File: src/rtl/fp_pkg.sv
`default_nettype none
// ============================================================================
// Package  : fp_pkg
// Brief    : Operand classes and helpers shared by the floating-point units.
// Revision : 1.0
// ============================================================================
package fp_pkg;

    typedef enum logic [1:0] {
        ZERO = 2'd0,
        NORM = 2'd1,
        INF  = 2'd2,
        NAN  = 2'd3
    } fp_class_e;

    // Subnormals (e=0, m!=0) classify as ZERO: the datapath treats them as zero.
    function automatic fp_class_e fp_classify(input logic [31:0] e,
                                              input logic [63:0] m,
                                              input int          exp_w);
        logic [31:0] ones;
        ones = (32'd1 << exp_w) - 32'd1;
        if (e == 32'd0)
            return ZERO;
        else if (e == ones)
            return (m == 64'd0) ? INF : NAN;
        return NORM;
    endfunction

    function automatic int bias(input int exp_w);
        return (1 << (exp_w - 1)) - 1;
    endfunction

    function automatic logic [63:0] fp_qnan_man(input int man_w);
        return 64'd1 << (man_w - 1);
    endfunction

endpackage
`default_nettype wire

File: src/rtl/fp_lzc.sv
`default_nettype none
// ============================================================================
// Module   : fp_lzc
// Brief    : Leading-zero counter; returns WIDTH for an all-zero input.
// Revision : 1.0
// ============================================================================
module fp_lzc #(
    parameter int WIDTH = 8,
    parameter int CNT_W = $clog2(WIDTH + 1)
) (
    input  logic [WIDTH-1:0] i_data,
    output logic [CNT_W-1:0] o_count
);

    // Later iterations win, so the highest set bit decides the count.
    always_comb begin
        o_count = CNT_W'(WIDTH);
        for (int i = 0; i < WIDTH; i++) begin
            if (i_data[i])
                o_count = CNT_W'(WIDTH - 1 - i);
        end
    end

endmodule
`default_nettype wire

File: src/rtl/fp_add_pipe.sv
`default_nettype none
// ============================================================================
// Module   : fp_add_pipe
// Brief    : Three-stage pipelined floating-point adder, round-to-nearest-even,
//            DAZ/FTZ, valid/ready handshake with a shared stage enable.
// Revision : 1.0
// ============================================================================
module fp_add_pipe
    import fp_pkg::*;
#(
    parameter int EXP_W = 8,
    parameter int MAN_W = 7
) (
    input  logic             clk,
    input  logic             rst,
    input  logic             valid_i,
    output logic             ready_o,
    input  logic             sa_i,
    input  logic [EXP_W-1:0] ea_i,
    input  logic [MAN_W-1:0] ma_i,
    input  logic             sb_i,
    input  logic [EXP_W-1:0] eb_i,
    input  logic [MAN_W-1:0] mb_i,
    output logic             valid_o,
    input  logic             ready_i,
    output logic             s_o,
    output logic [EXP_W-1:0] e_o,
    output logic [MAN_W-1:0] m_o
);

    localparam int               c_SIG_W     = MAN_W + 4;
    localparam int               c_SUM_W     = MAN_W + 5;
    localparam int               c_LZC_W     = $clog2(c_SIG_W + 1);
    localparam int               c_XE_W      = EXP_W + 2;
    localparam logic [EXP_W-1:0] c_EXP_ONES  = '1;
    localparam logic [63:0]      c_QNAN_WIDE = fp_qnan_man(MAN_W);
    localparam logic [MAN_W-1:0] c_QNAN_MAN  = c_QNAN_WIDE[MAN_W-1:0];

    logic w_adv;
    logic r1_v, r2_v, r3_v;

    assign w_adv   = ready_i | ~r3_v;
    assign ready_o = w_adv;

    // ---------------- stage 1: classify, swap, align ----------------
    fp_class_e            w_cls_a, w_cls_b;
    logic [EXP_W-1:0]     w_ea, w_eb, w_el, w_es, w_diff, w_shamt;
    logic [MAN_W-1:0]     w_ma, w_mb, w_ml, w_ms;
    logic                 w_swap, w_sl, w_ss;
    logic [c_SIG_W-1:0]   w_ext_s, w_sig_s;
    logic [2*c_SIG_W-1:0] w_wide;
    logic                 w_nan, w_inf, w_zz;
    logic                 w_spec_s;
    logic [EXP_W-1:0]     w_spec_e;
    logic [MAN_W-1:0]     w_spec_m;

    always_comb begin
        w_cls_a = fp_classify(32'(ea_i), 64'(ma_i), EXP_W);
        w_cls_b = fp_classify(32'(eb_i), 64'(mb_i), EXP_W);
        w_ea    = (w_cls_a == ZERO) ? '0 : ea_i;
        w_ma    = (w_cls_a == ZERO) ? '0 : ma_i;
        w_eb    = (w_cls_b == ZERO) ? '0 : eb_i;
        w_mb    = (w_cls_b == ZERO) ? '0 : mb_i;
        w_swap  = {w_eb, w_mb} > {w_ea, w_ma};
        w_sl    = w_swap ? sb_i : sa_i;
        w_ss    = w_swap ? sa_i : sb_i;
        w_el    = w_swap ? w_eb : w_ea;
        w_ml    = w_swap ? w_mb : w_ma;
        w_es    = w_swap ? w_ea : w_eb;
        w_ms    = w_swap ? w_ma : w_mb;
        w_diff  = w_el - w_es;
        w_shamt = (w_diff > EXP_W'(c_SIG_W)) ? EXP_W'(c_SIG_W) : w_diff;
        // Lower half of the double-width shift collects everything shifted out.
        w_ext_s = {|w_es, w_ms, 3'b000};
        w_wide  = {w_ext_s, {c_SIG_W{1'b0}}} >> w_shamt;
        w_sig_s = {w_wide[2*c_SIG_W-1:c_SIG_W+1],
                   w_wide[c_SIG_W] | (|w_wide[c_SIG_W-1:0])};

        w_nan = (w_cls_a == NAN) | (w_cls_b == NAN) |
                ((w_cls_a == INF) & (w_cls_b == INF) & (sa_i != sb_i));
        w_inf = (w_cls_a == INF) | (w_cls_b == INF);
        w_zz  = (w_cls_a == ZERO) & (w_cls_b == ZERO);
        if (w_nan) begin
            w_spec_s = 1'b0;
            w_spec_e = c_EXP_ONES;
            w_spec_m = c_QNAN_MAN;
        end else if (w_inf) begin
            w_spec_s = (w_cls_a == INF) ? sa_i : sb_i;
            w_spec_e = c_EXP_ONES;
            w_spec_m = '0;
        end else begin
            w_spec_s = sa_i & sb_i;
            w_spec_e = '0;
            w_spec_m = '0;
        end
    end

    logic               r1_spec, r1_ss, r1_sign, r1_sub;
    logic [EXP_W-1:0]   r1_se, r1_exp;
    logic [MAN_W-1:0]   r1_sm;
    logic [c_SIG_W-1:0] r1_sig_l, r1_sig_s;

    // ---------------- stage 2: add / subtract, leading zeros ----------------
    logic [c_SUM_W-1:0] w_sum;
    logic [c_LZC_W-1:0] w_lzc;

    assign w_sum = r1_sub ? ({1'b0, r1_sig_l} - {1'b0, r1_sig_s})
                          : ({1'b0, r1_sig_l} + {1'b0, r1_sig_s});

    fp_lzc #(
        .WIDTH (c_SIG_W),
        .CNT_W (c_LZC_W)
    ) u_lzc (
        .i_data  (w_sum[c_SIG_W-1:0]),
        .o_count (w_lzc)
    );

    logic               r2_spec, r2_ss, r2_sign;
    logic [EXP_W-1:0]   r2_se, r2_exp;
    logic [MAN_W-1:0]   r2_sm;
    logic [c_SUM_W-1:0] r2_sum;
    logic [c_LZC_W-1:0] r2_lzc;

    // ---------------- stage 3: normalise, round, range ----------------
    logic [c_SIG_W-1:0] w_norm;
    logic [c_XE_W-1:0]  w_xe, w_xe_rnd;
    logic               w_rup;
    logic [MAN_W:0]     w_rnd;
    logic               w_s3;
    logic [EXP_W-1:0]   w_e3;
    logic [MAN_W-1:0]   w_m3;

    always_comb begin
        if (r2_sum[c_SUM_W-1]) begin
            w_norm = {r2_sum[c_SUM_W-1:2], |r2_sum[1:0]};
            w_xe   = {2'b00, r2_exp} + c_XE_W'(1);
        end else begin
            w_norm = r2_sum[c_SIG_W-1:0] << r2_lzc;
            w_xe   = {2'b00, r2_exp} - c_XE_W'(r2_lzc);
        end
        w_rup    = w_norm[2] & (w_norm[3] | w_norm[1] | w_norm[0]);
        w_rnd    = {1'b0, w_norm[c_SIG_W-2:3]} + (MAN_W + 1)'(w_rup);
        w_xe_rnd = w_rnd[MAN_W] ? (w_xe + c_XE_W'(1)) : w_xe;

        w_s3 = r2_sign;
        w_e3 = w_xe_rnd[EXP_W-1:0];
        w_m3 = w_rnd[MAN_W-1:0];
        // A clear hidden bit after normalisation means the sum was exactly zero.
        if (r2_spec) begin
            w_s3 = r2_ss;
            w_e3 = r2_se;
            w_m3 = r2_sm;
        end else if (!w_norm[c_SIG_W-1]) begin
            w_s3 = 1'b0;
            w_e3 = '0;
            w_m3 = '0;
        end else if (w_xe_rnd[c_XE_W-1] || (w_xe_rnd == '0)) begin
            w_e3 = '0;
            w_m3 = '0;
        end else if (w_xe_rnd >= {2'b00, c_EXP_ONES}) begin
            w_e3 = c_EXP_ONES;
            w_m3 = '0;
        end
    end

    logic             r3_s;
    logic [EXP_W-1:0] r3_e;
    logic [MAN_W-1:0] r3_m;

    // ---------------- stage registers ----------------
    always_ff @(posedge clk or posedge rst) begin
        if (rst) begin
            r1_v <= 1'b0;
            r2_v <= 1'b0;
            r3_v <= 1'b0;
        end else if (w_adv) begin
            r1_v <= valid_i;
            r2_v <= r1_v;
            r3_v <= r2_v;
        end
    end

    always_ff @(posedge clk) begin
        if (w_adv) begin
            r1_spec  <= w_nan | w_inf | w_zz;
            r1_ss    <= w_spec_s;
            r1_se    <= w_spec_e;
            r1_sm    <= w_spec_m;
            r1_sign  <= w_sl;
            r1_sub   <= w_sl ^ w_ss;
            r1_exp   <= w_el;
            r1_sig_l <= {|w_el, w_ml, 3'b000};
            r1_sig_s <= w_sig_s;

            r2_spec  <= r1_spec;
            r2_ss    <= r1_ss;
            r2_se    <= r1_se;
            r2_sm    <= r1_sm;
            r2_sign  <= r1_sign;
            r2_exp   <= r1_exp;
            r2_sum   <= w_sum;
            r2_lzc   <= w_lzc;

            r3_s     <= w_s3;
            r3_e     <= w_e3;
            r3_m     <= w_m3;
        end
    end

    assign valid_o = r3_v;
    assign s_o     = r3_v & r3_s;
    assign e_o     = {EXP_W{r3_v}} & r3_e;
    assign m_o     = {MAN_W{r3_v}} & r3_m;

endmodule
`default_nettype wire
File: config.mk
export PLATFORM = ihp-sg13g2
export DESIGN_NAME = fp_add_pipe
export DESIGN_NICKNAME = d
export VERILOG_FILES = /design/src/rtl/fp_pkg.sv /design/src/rtl/fp_lzc.sv /design/src/rtl/fp_add_pipe.sv
export SDC_FILE = /design/constraint.sdc
export NUM_CORES = 1
export LEC_CHECK = 0
export ABC_AREA = 1
export BUFFER_PORTS_ARGS = -buffer_cell sg13g2_buf_2
export CAP_MARGIN = 10
export CORE_MARGIN = 24
export CORE_UTILIZATION = 66
export CTS_BUF_LIST = sg13g2_buf_2 sg13g2_buf_4 sg13g2_buf_8
export DETAILED_ROUTE_END_ITERATION = 6
export GPL_ROUTABILITY_DRIVEN = 0
export HOLD_SLACK_MARGIN = 0.15
export PLACE_DENSITY = 0.95
export SLEW_MARGIN = 10
export SYNTH_ARGS = -nofsm -noshare
export SYNTH_HDL_FRONTEND = slang
export SYNTH_HIERARCHICAL = 1
export SYNTH_SLANG_ARGS = --single-unit
File: constraint.sdc
create_clock -name clk -period 7.6 [get_ports clk]
set_input_delay 1.14 -clock clk [delete_from_list [all_inputs] [get_ports clk]]
set_output_delay 1.14 -clock clk [all_outputs]
set_load 0.05 [all_outputs]
Word-level counts from Yosys, hierarchy flattened
Index checks and enable logic that the tools add are counted.
{ "word_totals": {"regBits": 107, "in_bits": 36, "output_inout_bits": 18, "word_cells": 130} }
{ "op_classes": {"n_addsub": 7, "order_cmp": 3, "eq_ne": 7, "shifts": 2, "mux": 51, "bitwise": 19, "reduce_logical": 15} }
{ "op_table": {"columns": ["op", "count"], "rows": [
  ["8-bit two-way mux", 10],
  ["7-bit two-way mux", 9],
  ["8-bit OR reduction", 3],
  ["22-bit by 8-bit right shift with 22-bit output", 1],
  ["10-bit two-way mux", 2],
  ["2-bit two-way mux", 10],
  ["8-bit == test, second input constant", 2],
  ["8-bit logical NOT", 2],
  ["15-bit greater-than comparator", 1],
  ["7-bit logical NOT", 2],
  ["1-bit two-way mux", 14],
  ["11-bit by 11-bit adder with 12-bit output", 1],
  ["12-bit two-way mux", 1],
  ["3-bit two-way mux", 4],
  ["11-bit by 11-bit subtractor with 12-bit output", 1],
  ["11-bit two-way mux", 1],
  ["11-bit OR reduction", 1],
  ["11-bit by 4-bit left shift with 11-bit output", 1],
  ["10-bit by 1-bit adder with 10-bit output, second input constant", 1],
  ["10-bit by 8-bit >= comparator with 1-bit output, second input constant", 1],
  ["10-bit logical NOT", 1],
  ["8-bit by 1-bit adder with 9-bit output, second input constant", 1],
  ["1-bit OR", 9],
  ["8-bit by 4-bit subtractor with 9-bit output", 1],
  ["14 further kinds", 24]
]} }

Depth between registers and ports, before layout
Gate-level depths: netlist of the first run.
{ "logic_depth": {"depth_word": 15, "depth_mapped": 40, "depth_no_buf": 38} }

Hierarchy
Netlist of the first run, hierarchy kept.
{ "modules_own_cells": {"columns": ["module", "n_inst", "cells_per_inst", "area_each_um2", "seq_area_each_um2"], "rows": [
  ["fp_add_pipe", 1, 995, 12146.7, 3968.1],
  ["fp_lzc", 1, 29, 261.3, 0.0]
]} }

Worst setup path after synthesis of the first run
OpenSTA, ideal clock, no wires.
{ "synth_timing": {"path_type": "input to register", "startpoint": "in eb_i[7]", "endpoint": "reg r1_sig_s[0]", "setup_time_ns": 0.122, "t_arrival_ns": 3.557, "required_ns": 7.478, "setup_slack_ns": 3.921, "cell_stages": 34, "n_path_buf": 3, "cell_sequence": "buf_8 > nor2_2 > nand2_2 > nor2_2 > nor2b_2 > xnor2_1 > nand2_1 > nor2_2 > nor2_1 > nand2_2 > nand2_2 > nand2_2 > nand2_2 > nand2_2 > nand2_2 > buf_8 > o21ai_1 > nand2_2 > nand2_1 > nand2_2 > nand2_2 > xnor2_1 > nand2_1 > nor2b_2 > nand2_2 > nor3_2 > buf_8 > nand3_1 > nand2_2 > nand2_1 > nor3_2 > nand3_1 > nand2_1 > a21oi_2"} }
{ "synth_between": {"elab_chain_cells": 14, "elab_cells_between_ends": 20, "classes_between": "1 x add/sub; 2 x order compare; 1 x eq/ne; 1 x shift; 10 x mux; 1 x bitwise; 4 x reduce/logical"} }
{ "synth_rtl": {"columns": ["element", "line_no", "text"], "rows": [
  ["start, declared", "fp_add_pipe.sv:22", "input logic [EXP_W-1:0] eb_i,"],
  ["8-bit == test", "fp_pkg.sv:24", "else if (e == ones)"],
  ["1-bit two-way mux", "fp_pkg.sv:24", null],
  ["1-bit two-way mux", "fp_pkg.sv:22", "if (e == 32'd0)"],
  ["2-bit two-way mux", "fp_pkg.sv:26", "return NORM;"],
  ["2-bit logical NOT", "fp_add_pipe.sv:62, fp_add_pipe.sv:63", null],
  ["7-bit two-way mux / 8-bit two-way mux (equally long branches)", "fp_add_pipe.sv:63, fp_add_pipe.sv:62", null],
  ["15-bit greater-than comparator", "fp_add_pipe.sv:64", "w_swap = {w_eb, w_mb} > {w_ea, w_ma};"],
  ["8-bit two-way mux, on equally long branches", "fp_add_pipe.sv:67, fp_add_pipe.sv:69", null],
  ["8-bit subtractor", "fp_add_pipe.sv:71", "w_diff = w_el - w_es;"],
  ["8-bit by 4-bit greater-than comparator with 1-bit output", "fp_add_pipe.sv:72", "w_shamt = (w_diff > EXP_W'(c_SIG_W)) ? EXP_W'(c_SIG_W) : w_diff;"],
  ["8-bit two-way mux", "fp_add_pipe.sv:72", null],
  ["22-bit by 8-bit right shift with 22-bit output (*)", "fp_add_pipe.sv:75", "w_wide = {w_ext_s, {c_SIG_W{1'b0}}} >> w_shamt;"],
  ["11-bit OR reduction", "fp_add_pipe.sv:77", "w_wide[c_SIG_W] | (|w_wide[c_SIG_W-1:0])};"],
  ["1-bit OR (*)", "fp_add_pipe.sv:77", null],
  ["end signal, assigned", "fp_add_pipe.sv:193", "r1_sig_s <= w_sig_s;"],
  ["end, declared", "fp_add_pipe.sv:101", "logic [c_SIG_W-1:0] r1_sig_l, r1_sig_s;"]
]} }
Every way passes the cells marked *; elsewhere a longest branch is shown, timed or not.
A chain may end at the register's enable or synchronous reset.

Worst setup path in the final report of the first run
{ "layout_timing": {"startpoint": "in eb_i[4]", "endpoint": "reg r1_sig_s[6]"} }
{ "layout_between": {"elab_chain_cells": 12, "elab_cells_between_ends": 18, "classes_between": "1 x add/sub; 2 x order compare; 1 x eq/ne; 1 x shift; 10 x mux; 3 x reduce/logical"} }
{ "layout_rtl": {"columns": ["element", "line_no"], "rows": [
  ["8-bit == test", "fp_pkg.sv:24"],
  ["1-bit two-way mux", "fp_pkg.sv:24"],
  ["1-bit two-way mux", "fp_pkg.sv:22"],
  ["2-bit two-way mux", "fp_pkg.sv:26"],
  ["2-bit logical NOT", "fp_add_pipe.sv:62, fp_add_pipe.sv:63"],
  ["7-bit two-way mux / 8-bit two-way mux (equally long branches)", "fp_add_pipe.sv:63, fp_add_pipe.sv:62"],
  ["15-bit greater-than comparator", "fp_add_pipe.sv:64"],
  ["8-bit two-way mux, on equally long branches", "fp_add_pipe.sv:67, fp_add_pipe.sv:69"],
  ["8-bit subtractor", "fp_add_pipe.sv:71"],
  ["8-bit by 4-bit greater-than comparator with 1-bit output", "fp_add_pipe.sv:72"],
  ["8-bit two-way mux", "fp_add_pipe.sv:72"],
  ["22-bit by 8-bit right shift with 22-bit output (*)", "fp_add_pipe.sv:75"]
]} }
Marked as above.

==> results.md, run 1 <==
* Status: complete, but fails checks
* Failing checks: fanout limit
* H-tree Lvls at 4
* CP Class: input pin to register
* RSZ-0062 raised after global routing: no
* IO Port Bufs at 53
* First DRT Iteration DRCs at 494
* Final Hold Viols at 0
* Post-synthesis register bit count at 81
* Synthesis-to-finish area growth at 9.09%
* Finished layout cell area at 0.0135 mm²
* Total Routing Usage GR at 9.37%
* # placed instances at 1154
* Post-DP HPWL at 18.7 mm
* Fraction of layout cells with a size suffix above 1 at 12.8%
* Worst Path Arrival at 4.38 ns
* Setup TNS at 0 ns
* Metal4 WL post-DR at 1.59 mm
* Slew Limit Fails at 0
* 1st-pass router iterations at 4
* Worst Min Path Start: r3_m[0]$_SDFFCE_PP0P_
* F_max at 0.240 GHz
* Remaining global-route overflow at 0
* Placed inst area at 0.0131 mm²
* # diodes at 0
* Final min period at 4.16 ns
* Final setup fails at 0
* HP Class: register to register
* Wl on Metal2 at 12.1 mm
* PostCTS Resize Cnt at 0
* Clk slew on worst S/H paths at 0.04 ns
* Die Y at 185 µm
* Seq/Total Area, Yosys at 32.0%
* Initial antenna violation count at 0
* Synth Area per Inst at 12.1 µm²
* VDD IR max at 4.30 mV
* Initial core utilization at 68.6%
* WL final at 23.4 mm
* WL per Instance at 19.7 µm
* Pwr Density at 139 mW/mm²
* Deepest clock path buffer count at 2
* Final Cycle Share at 54.8%
* Cell variety after synth at 37
* CTS tree: built
* Pin count of the biggest net entering global routing at 17
* Most common cell after layout, fill and taps aside: nand2_1
* Vias in the first global route at 6521
* Post-CTS Setup Bufs at 0
* Io pins at 54
* CTS Buf Count at 17
* Root Driver: buf_4
* Worst r2r src: r2_lzc[0]$_DFFE_PP_
* Clock net sink count at 81
* Cells after Synth at 1024
* Drt drc at 0
* Layout Cells excl Fill at 1186
* Max-fanout violation count at 1
* Nets@finish at 1209
* Die area at 0.0343 mm²
* Critical path data required time at 7.82 ns
* Skew-Pair Late Insertion Delay at 0.34 ns
* Vias post-DR at 6792
* Vias per cell at 5.73
* CTS Hold Bufs at 0
* Metal3 wire length at 9.63 mm
* Worst setup EP type: register
* Fillcell total at 859
* Worst Tran Pin Value at 0.364 ns
* Num rows at 35
* Tapcells at 0
* Core box area at 0.0181 mm²
* Chip width at 185 µm
* Max transition margin at 85.5%
* Routed Antenna Nets at 0
* Synthesized area at 0.0124 mm²
* Crit start category: input pin
* R2r setup slk at 4.33 ns
* Lkg Pwr at 0.358 µW
* Max_cap viols at 0
* First-pass GRT wire length at 38.2 mm
* Max FO, Critical Path at 8
* Yosys warning count at 4
* Skew final at 0.00725 ns
* Critical path origin: eb_i[4]
* Commonest cells after routing, fill and taps aside: 187 x nand2_1, 155 x inv_1, 105 x o21ai_1, 93 x nor2_1, 81 x dfrbpq_1
-- flip-flops by register name, indices dropped and copies added (netlist names) --
name,count
r1_exp,8
r1_se,1
r1_sig_l,8
r1_sig_s,11
r1_sign,1
r1_sm,1
r1_spec,1
r1_ss,1
r1_sub,1
r1_v,1
r2_exp,8
r2_lzc,4
r2_se,1
r2_sign,1
r2_sm,1
r2_spec,1
r2_ss,1
r2_sum,12
r2_v,1
r3_e,8
r3_m,7
r3_s,1
valid_o,1
-- synthesized netlist by cell type, drive strengths merged --
cell type | number | area share, %
nand2 | 225 | 14
inv | 155 | 7.3
nor2 | 109 | 6.8
o21ai | 105 | 7.7
dfrbpq | 81 | 32
a21oi | 73 | 5.4
nand3 | 60 | 4.4
buf | 42 | 5.6
xnor2 | 25 | 2.9
nand2b | 22 | 1.6
nor2b | 21 | 1.7
a22oi | 20 | 1.7
nor3 | 17 | 1.4
xor2 | 14 | 1.6
a21o | 9 | 0.92
and2 | 9 | 0.67
mux2 | 9 | 1.3
nand4 | 9 | 0.79
nor4 | 6 | 0.53
a221oi | 4 | 0.47
nand3b | 4 | 0.41
and3 | 2 | 0.20
or2 | 2 | 0.15
tiehi | 1 | 0.058
-- worst max-delay path, cell delays in order --
cell      delay, ns
buf_2          0.08
inv_1          0.05
nor2_1         0.05
nor2_1         0.15
nand2_1        0.11
nor3_1         0.13
nor2b_2        0.17
and3_1         0.14
nand4_1        0.26
nand2_2        0.09
buf_1          0.16
buf_1          0.18
o21ai_1        0.15
and3_1         0.12
a21oi_1        0.07
nand2_1        0.06
nand2_1        0.04
nand2_1        0.07
nor2b_2        0.09
nand2_2        0.09
nor3_2         0.24
buf_1          0.22
nand3_1        0.18
a221oi_1       0.23
a21o_1         0.12
-- area by class of cell --
class	instances	area [µm²]	share of cell area [%]
multi-input cells	745	6840	50.5
repair buffers	95	786	5.80
flip-flops and latches	81	3970	29.3
clock buffers	17	392	2.90
tie cells	78	566	4.18
clock inverters	15	81.6	0.603
inverters	155	907	6.70
-- where the power goes --
group	total, µW	internal [µW]	switching, µW
registers	815	751	63.2
logic	779	285	494
clock network	284	165	119
total	1880	1200	677
-- cell families after synthesis --
family | after synthesis | synth area share [%]
AND/OR/NAND/NOR | 486 | 33.0
AO/OA/AOI/OAI | 211 | 16.2
buffers and inverters | 197 | 12.9
flip-flops | 81 | 32.0
XOR/XNOR | 39 | 4.56
multiplexers | 9 | 1.33
other | 1 | 0.0585
-- per-layer routing --
metal	up-vias	GRT usage (%)	part of all wire (%)
Metal2	2922	24.9	52
Metal4	2	0.555	6.8
Metal1	3581	-	-
Metal3	287	13.4	41
Metal5	-	0	0.090
-- per-stage QoR --
stage / total power (µW) / utilization (%) / setup WS, ns / hold slack (ns)
after floorplan: 1460 / - / 3.92 / 0.263
after CTS: 1880 / 74.8 / 3.52 / 0.292
final: 1880 / 74.8 / 3.44 / 0.287
after global routing: 2000 / 74.8 / 3.10 / 0.304
after global placement: 1560 / 72.2 / 3.33 / 0.275
after detailed placement: 1580 / 72.2 / 3.20 / 0.274
-- final timing paths --
check                      depth (start not counted)                     to
max in group asynchronous                          2    valid_o$_DFFE_PP0P_
hold reg to reg                                    2  r3_m[0]$_SDFFCE_PP0P_
min in group asynchronous                          2       r1_v$_DFFE_PP0P_
setup reg to reg                                  30      r3_m[6]$_DFFE_PP_
setup / recovery                                  25  r1_sig_s[6]$_DFFE_PP_
hold / removal                                     2  r3_m[0]$_SDFFCE_PP0P_
Power figures use the tool's default switching activity.
==> inputs of run 2 (changes only) <==
--- a/config.mk
+++ b/config.mk
@@ -5,16 +5,16 @@
 export SDC_FILE = /design/constraint.sdc
 export NUM_CORES = 1
 export LEC_CHECK = 0
-export ABC_AREA = 1
+export ABC_AREA = 0
 export BUFFER_PORTS_ARGS = -buffer_cell sg13g2_buf_2
 export CAP_MARGIN = 10
 export CORE_MARGIN = 24
-export CORE_UTILIZATION = 66
+export CORE_UTILIZATION = 58
 export CTS_BUF_LIST = sg13g2_buf_2 sg13g2_buf_4 sg13g2_buf_8
 export DETAILED_ROUTE_END_ITERATION = 6
 export GPL_ROUTABILITY_DRIVEN = 0
 export HOLD_SLACK_MARGIN = 0.15
-export PLACE_DENSITY = 0.95
+export PLACE_DENSITY = 0.91
 export SLEW_MARGIN = 10
 export SYNTH_ARGS = -nofsm -noshare
 export SYNTH_HDL_FRONTEND = slang
==> constraint.sdc (replaced) <==
create_clock -name clk -period 3.5 [get_ports clk]
set_input_delay 0.525 -clock clk [delete_from_list [all_inputs] [get_ports clk]]
set_output_delay 0.525 -clock clk [all_outputs]
set_load 0.05 [all_outputs]
==> results.md, run 2 <==
* Status: complete, but fails checks (unchanged)
* Failing checks: fanout limit (unchanged)
* CP Buf/Inv Count at 2 (was 5)
* Ranking of synthesized cells by area: dfrbpq_1 29%, o21ai_1 7.6%, mux2_1 7.2% (was dfrbpq_1 32%, nand2_1 11%, o21ai_1 7.7%)
* Routed Antenna Nets at 0 (unchanged)
* Clock net sink count at 81 (unchanged)
* Initial core utilization at 60.3% (was 68.6%)
* Die Y at 201 µm (was 185 µm)
* Deepest clock path buffer count at 2 (unchanged)
* Final min period at 3.32 ns
* Worst-path cell chain: buf_2 -> buf_1 -> nor4_2 -> a21oi_1 -> a22oi_1 -> and2_1 -> a21o_1 -> nand3_1 -> nand3_1 -> nand4_1 -> nor3_2 -> a221oi_1 -> a221oi_1 -> and4_1 -> o21ai_1
* Io pins at 54 (unchanged)
* H-tree Lvls at 4 (unchanged)
* CTS Buf Count at 17 (unchanged)
* R2r setup slk at 0.32 ns (was 4.33 ns)
* Slew Limit Fails at 0 (unchanged)
* Chip width at 201 µm (was 185 µm)
* # diodes at 0 (unchanged)
* Remaining global-route overflow at 0 (unchanged)
* Pin count of the biggest net entering global routing at 17 (unchanged)
* Pwr Density at 280 mW/mm² (was 139 mW/mm²)
* Max transition margin at 82.0% (was 85.5%)
* VDD IR max at 4.31 mV (was 4.30 mV)
* Synth Area per Inst at 13.5 µm² (was 12.1 µm²)
* Reg power frac at 43.7% (was 43.4%)
* Skew-Pair Late Insertion Delay at 0.23 ns (was 0.34 ns)
* Core box area at 0.0226 mm² (was 0.0181 mm²)
* Setup TNS at 0 ns (unchanged)
* First DRT Iteration DRCs at 718 (was 494)
* Combinational cell fraction of total power at 41.3% (was 41.5%)
* Commonest cells after routing, fill and taps aside: 114 x o21ai_1, 86 x nand2_1, 81 x dfrbpq_1, 78 x tiehi, 74 x buf_1 (was 187 x nand2_1, 155 x inv_1, 105 x o21ai_1, 93 x nor2_1, 81 x dfrbpq_1)
* Synthesized area at 0.0136 mm² (was 0.0124 mm²)
* Worst Path Arrival at 3.43 ns (was 4.38 ns)
* Leading cell types by count after synthesis: 114 x o21ai_1, 86 x nand2_1, 81 x dfrbpq_1 (was 187 x nand2_1, 140 x inv_1, 105 x o21ai_1)
* Crit start category: input pin (unchanged)
* Most frequent cell after synthesis: o21ai_1 (was nand2_1)
* Die area at 0.0405 mm² (was 0.0343 mm²)
* Post-DP HPWL at 23.1 mm (was 18.7 mm)
* Post-CTS Setup Bufs at 0 (unchanged)
* First-pass GRT wire length at 46.2 mm (was 38.2 mm)
* Vias post-DR at 7701 (was 6792)
* Max_cap viols at 0 (unchanged)
* Tapcells at 0 (unchanged)
* Yosys warning count at 4 (unchanged)
* Num rows at 39 (was 35)
* Fraction of layout cells with a size suffix above 1 at 7.39% (was 12.8%)
* 1st-pass router iterations at 5 (was 4)
* PostCTS Resize Cnt at 0 (unchanged)
* HP Class: register to register (unchanged)
* Area leader, netlist: dfrbpq_1 (unchanged)
* Largest registers: r2_sum: 12 flops, r1_sig_s: 11 flops (unchanged)
* CTS tree: built (unchanged)
* Max-fanout violation count at 1 (unchanged)
* Post-synthesis register bit count at 81 (unchanged)
* Worst setup EP type: register (unchanged)
* Placed inst area at 0.0143 mm² (was 0.0131 mm²)
* Top FF cell, synth: dfrbpq_1 (unchanged)
* Switch share at 34.1% (was 36.1%)
* Cell variety after synth at 37 (unchanged)
* Final Hold Viols at 0 (unchanged)
* P_int at 2730 µW (was 1200 µW)
* Root Driver: buf_8 (was buf_4)
* IO Port Bufs at 53 (unchanged)
* CTS Hold Bufs at 0 (unchanged)
* WL per Instance at 24.8 µm (was 19.7 µm)
* Share of the synthesized area in the top cell type at 29.2% (was 32.0%)
* Clock power frac at 15.0% (was 15.1%)
* Max FO, Critical Path at 8 (unchanged)
* Initial antenna violation count at 0 (unchanged)
* Vias in the first global route at 7483 (was 6521)
* Most common cell after layout, fill and taps aside: o21ai_1 (was nand2_1)
* Register with the most flip-flops: r2_sum (unchanged)
* Net Sw Power at 1410 µW (was 677 µW)
* Cells after Synth at 1010 (was 1024)
* Vias per cell at 6.70 (was 5.73)
* Synthesis-to-finish area growth at 8.82% (was 9.09%)
* RSZ-0062 raised after global routing: no (unchanged)
* Worst Tran Pin Value at 0.452 ns (was 0.364 ns)
* Worst path max stage delay at 0.36 ns (was 0.26 ns)
* Final setup fails at 0 (unchanged)
* Nets@finish at 1173 (was 1209)
* Lkg Pwr at 0.560 µW (was 0.358 µW)
* Seq/Total Area, Yosys at 29.2% (was 32.0%)
* Critical-path top delay cell: nor4_2 (was nand4_1)
* WL final at 28.5 mm (was 23.4 mm)
* Drt drc at 0 (unchanged)
* CP Class: input pin to register (unchanged)
* Clk slew on worst S/H paths at 0.03 ns (was 0.04 ns)
* Max reg flops at 12 (unchanged)
* Total Routing Usage GR at 9.55% (was 9.37%)
* Finished layout cell area at 0.0148 mm² (was 0.0135 mm²)
* F_max at 0.301 GHz
* Critical path data required time at 3.61 ns (was 7.82 ns)
* Skew final at 0.00906 ns (was 0.00725 ns)
* Final Cycle Share at 94.9%
* Top Family by Delay on Critical Path: simple AND/OR/NAND/NOR gates (unchanged)
==> run 2: cells by family after synthesis <==
logic type	after synthesis	synth area share [%]
AOI/OAI and AO/OA	256	19.4
buffers and inverters	150	8.54
xor gates and xnor gates	49	5.23
DFF	81	29.2
and+or+nand+nor	409	27.6
other	1	0.0534
muxes	64	10.0
==> run 2: per-stage QoR <==
stage          hold slack [ns]  worst slack (ns)  cells  utilization (%)  power, µW
2_1_floorplan            0.261             0.543   1087                -       3140
3_3_place_gp             0.271             0.229   1118             63.4       3440
3_5_place_dp             0.275            0.0610   1118             63.4       3500
4_1_cts                  0.283             0.309   1150             65.6       4130
5_1_grt                  0.299            0.0223   1150             65.6       4370
6_report                 0.282             0.179   1150             65.6       4140
==> run 2: worst reg2reg max path, delay by kind of cell (launching register included) <==
| kind | cells | stage delay [ns] |
|---|---|---|
| flip-flops | 1 | 0.34 |
| AO/OA/AOI/OAI | 6 | 0.84 |
| buffers and inverters | 3 | 0.56 |
| AND/OR/NAND/NOR | 7 | 1.31 |
==> run 2: cell type report <==
| cell class | instances | area (µm²) |
|---|---|---|
| timing repair buffer | 129 | 1040 |
| clock buffer | 17 | 401 |
| multi-input combinational | 778 | 8470 |
| inverter | 52 | 283 |
| sequential | 81 | 3970 |
| tie | 78 | 566 |
| clock inverter | 15 | 81.6 |
| fill | 1157 | 7770 |
==> run 2: power by group through the flow <==
stage	registers, µW	logic [µW]	clock network, µW
6_report	1810	1710	619
3_5_place_dp	1820	1680	0
2_1_floorplan	1700	1440	0
4_1_cts	1810	1690	630
5_1_grt	1840	1870	667
3_3_place_gp	1810	1630	0
==> run 2: worst paths after layout <==
| path | depth (start not counted) | to | startpoint |
|---|---|---|---|
| min in group asynchronous | 2 | r1_v$_DFFE_PP0P_ | rst |
| setup reg to reg | 16 | r3_m[3]$_SDFFCE_PP0P_ | r2_lzc[0]$_DFFE_PP_ |
| hold reg to reg | 2 | r3_m[1]$_SDFFCE_PP0P_ | r3_m[1]$_SDFFCE_PP0P_ |
| max in group asynchronous | 2 | r2_v$_DFFE_PP0P_ | rst |
| setup / recovery | 15 | r1_sig_s[0]$_DFFE_PP_ | eb_i[1] |
| hold / removal | 2 | r3_m[1]$_SDFFCE_PP0P_ | r3_m[1]$_SDFFCE_PP0P_ |
==> run 2: metal layers <==
layer | track usage [%] | vias to the layer above | routed length (µm)
Metal1 | - | 3822 | -
Metal2 | 24.7 | 3489 | 14400
Metal3 | 14.3 | 384 | 12100
Metal4 | 0.377 | 6 | 1920
Metal5 | 0 | - | 60
==> inputs of run 3 (changes only) <==
--- a/config.mk
+++ b/config.mk
@@ -5,16 +5,16 @@
 export SDC_FILE = /design/constraint.sdc
 export NUM_CORES = 1
 export LEC_CHECK = 0
-export ABC_AREA = 0
+export ABC_AREA = 1
 export BUFFER_PORTS_ARGS = -buffer_cell sg13g2_buf_2
 export CAP_MARGIN = 10
 export CORE_MARGIN = 24
-export CORE_UTILIZATION = 58
+export CORE_UTILIZATION = 57
 export CTS_BUF_LIST = sg13g2_buf_2 sg13g2_buf_4 sg13g2_buf_8
 export DETAILED_ROUTE_END_ITERATION = 6
 export GPL_ROUTABILITY_DRIVEN = 0
 export HOLD_SLACK_MARGIN = 0.15
-export PLACE_DENSITY = 0.91
+export PLACE_DENSITY = 0.9
 export SLEW_MARGIN = 10
 export SYNTH_ARGS = -nofsm -noshare
 export SYNTH_HDL_FRONTEND = slang
==> results.md, run 3 (synthesis results as in run 1) <==
* Status: complete, but fails checks (unchanged)
* Failing checks: fanout limit (unchanged)
* Final Cycle Share at 96.6% (was 94.9%)
* Io pins at 54 (unchanged)
* WL per Instance at 19.1 µm (was 24.8 µm)
* Clk slew on worst S/H paths at 0.03 ns (about the same)
* # diodes at 0 (unchanged)
* CTS tree: built (unchanged)
* CTS Buf Count at 17 (unchanged)
* Tapcells at 0 (unchanged)
* CTS Hold Bufs at 0 (unchanged)
* 1st-pass router iterations at 5 (unchanged)
* Clock net sink count at 81 (unchanged)
* Max-fanout violation count at 1 (unchanged)
* Hold worst-path end: r2_v$_DFFE_PP0P_ (was r3_m[1]$_SDFFCE_PP0P_)
* Combinational cell fraction of total power at 41.6% (was 41.3%)
* Core box area at 0.0212 mm² (was 0.0226 mm²)
* Most common cell after layout, fill and taps aside: nand2_1 (was o21ai_1)
* Critical-path top delay cell: nor2_2 (was nor4_2)
* Clock power frac at 15.1% (was 15.0%)
* CP Class: input pin to register (unchanged)
* Skew-Pair Late Insertion Delay at 0.23 ns (about the same)
* Initial core utilization at 58.6% (was 60.3%)
* VDD IR max at 7.60 mV (was 4.31 mV)
* Register with the most flip-flops: r2_sum (unchanged)
* Worst setup EP type: register (unchanged)
* Hold Worst Slack at 0.288 ns (was 0.282 ns)
* Cell repeated most along the worst path: nand2_1
* F_max at 0.296 GHz (was 0.301 GHz)
* Worst r2r src: r2_lzc[0]$_DFFE_PP_ (unchanged)
* First DRT Iteration DRCs at 430 (was 718)
* Fraction of layout cells with a size suffix above 1 at 13.4% (was 7.39%)
* Max_cap viols at 0 (unchanged)
* WL final at 23.1 mm (was 28.5 mm)
* Total Routing Usage GR at 7.95% (was 9.55%)
* Reg power frac at 43.3% (was 43.7%)
* Vias post-DR at 6822 (was 7701)
* H-tree Lvls at 4 (unchanged)
* Slew Limit Fails at 0 (unchanged)
* Worst Min Path Start: r2_v$_DFFE_PP0P_ (was r3_m[1]$_SDFFCE_PP0P_)
* Final min period at 3.38 ns (was 3.32 ns)
* Final Hold Viols at 0 (unchanged)
* Initial antenna violation count at 0 (unchanged)
* Setup WS post-layout at 0.120 ns (was 0.179 ns)
* Pwr Density at 296 mW/mm² (was 280 mW/mm²)
* Setup TNS at 0 ns (unchanged)
* Worst path max stage delay at 0.18 ns (was 0.36 ns)
* Critical path data required time at 3.61 ns (about the same)
* Deepest clock path buffer count at 2 (unchanged)
* Remaining global-route overflow at 0 (unchanged)
* Routed Antenna Nets at 0 (unchanged)
* Pre-CTS worst setup slack at -0.0757 ns (was 0.0610 ns)
* R2R depth at 28 (was 16)
* Vias per cell at 5.63 (was 6.70)
* Crit start category: input pin (unchanged)
* Fillcell total at 1146 (was 1157)
* Pin count of the biggest net entering global routing at 17 (unchanged)
* Commonest cells after routing, fill and taps aside: 184 x nand2_1, 155 x inv_1, 105 x o21ai_1, 93 x nor2_1, 81 x dfrbpq_1 (was 114 x o21ai_1, 86 x nand2_1, 81 x dfrbpq_1, 78 x tiehi, 74 x buf_1)
* IO Port Bufs at 53 (unchanged)
* Max reg flops at 12 (unchanged)
* Hold depth at 2 (unchanged)
* Net Sw Power at 1460 µW (was 1410 µW)
* Root Driver: buf_8 (unchanged)
* Synthesis-to-finish area growth at 11.3% (was 8.82%)
* First-pass GRT wire length at 36.9 mm (was 46.2 mm)
* Critical R2R Capture: r3_m[2]$_SDFFCE_PP0P_ (was r3_m[3]$_SDFFCE_PP0P_)
* Nets@finish at 1235 (was 1173)
* Switch share at 35.6% (was 34.1%)
* Num rows at 38 (was 39)
* R2r setup slk at 0.41 ns (was 0.32 ns)
* HP Class: register to register (unchanged)
* Max FO, Critical Path at 7 (was 8)
* Worst Tran Pin Value at 0.368 ns (was 0.452 ns)
* Lkg Pwr at 0.527 µW (was 0.560 µW)
* Worst Path Arrival at 3.49 ns (was 3.43 ns)
* Max transition margin at 85.3% (was 82.0%)
* Post-DP HPWL at 18.8 mm (was 23.1 mm)
* Largest registers: r2_sum: 12 flops, r1_sig_s: 11 flops (unchanged)
* Final setup fails at 0 (unchanged)
* Chip width at 196 µm (was 201 µm)
* P_int at 2630 µW (was 2730 µW)
* Die area at 0.0382 mm² (was 0.0405 mm²)
* Vias in the first global route at 6310 (was 7483)
* Drt drc at 0 (unchanged)
* Skew final at 0.00448 ns (was 0.00906 ns)
* Die Y at 196 µm (was 201 µm)
==> run 3: power groups by stage <==
stage	registers [µW]	logic (µW)	clock network [µW]
3_3_place_gp	1770	1620	0
6_report	1770	1700	619
2_1_floorplan	1730	1440	0
3_5_place_dp	1780	1670	0
4_1_cts	1770	1680	629
5_1_grt	1800	1890	671
==> run 3: layer usage <==
metal | share of wire, % | track usage, % | routed length [µm]
Metal2 | 52 | 20.5 | 12100
Metal3 | 41 | 12.0 | 9570
Metal4 | 6.3 | 0.298 | 1450
Metal5 | 0.073 | 0 | 17
==> run 3: timing repair <==
action	4_1_cts	5_1_grt
setup endpoints to repair	0	7
setup buffers	0	16
endpoints found under the hold margin	0	0
resized for setup	0	11
==> run 3: worst max-delay path by stage <==
| stage | to | cells after the start | from | slack [ns] |
|---|---|---|---|---|
| finish | r1_sig_s[0]$_DFFE_PP_ | 37 | eb_i[6] | 0.12 |
| global route | r1_sig_s[0]$_DFFE_PP_ | 38 | eb_i[6] | -0.08 |
| CTS | r1_sig_s[0]$_DFFE_PP_ | 34 | eb_i[0] | 0.17 |
| detailed placement | r1_sig_s[0]$_DFFE_PP_ | 34 | eb_i[0] | -0.08 |
| global placement | r1_sig_s[0]$_DFFE_PP_ | 34 | eb_i[0] | 0.02 |
| floorplan | r1_sig_s[0]$_DFFE_PP_ | 34 | eb_i[7] | 0.44 |
==> run 3: per-stage QoR <==
step,power (µW),utilization [%],cells,cell area (µm²)
6_report,4090,65.3,1212,13800
5_1_grt,4360,65.3,1212,13800
4_1_cts,4080,64.4,1196,13600
3_5_place_dp,3450,62.1,1164,13200
3_3_place_gp,3390,62.1,1164,13200
2_1_floorplan,3170,-,1101,13000
==> run 3: area by class of cell <==
| type | count | area, µm² | share of cell area, % |
|---|---|---|---|
| clock inverter | 15 | 81.6 | 0.591 |
| sequential | 81 | 3970 | 28.7 |
| inverter | 155 | 907 | 6.57 |
| timing repair buffer | 121 | 1030 | 7.43 |
| multi-input combinational | 745 | 6860 | 49.7 |
| clock buffer | 17 | 401 | 2.90 |
| tie | 78 | 566 | 4.10 |
==> run 3: worst max-delay path, delay by kind of cell <==
family                 cells  cell delay, ns
AOI/OAI and AO/OA          2            0.18
buffers and inverters      5            0.52
and+or+nand+nor           30            2.27
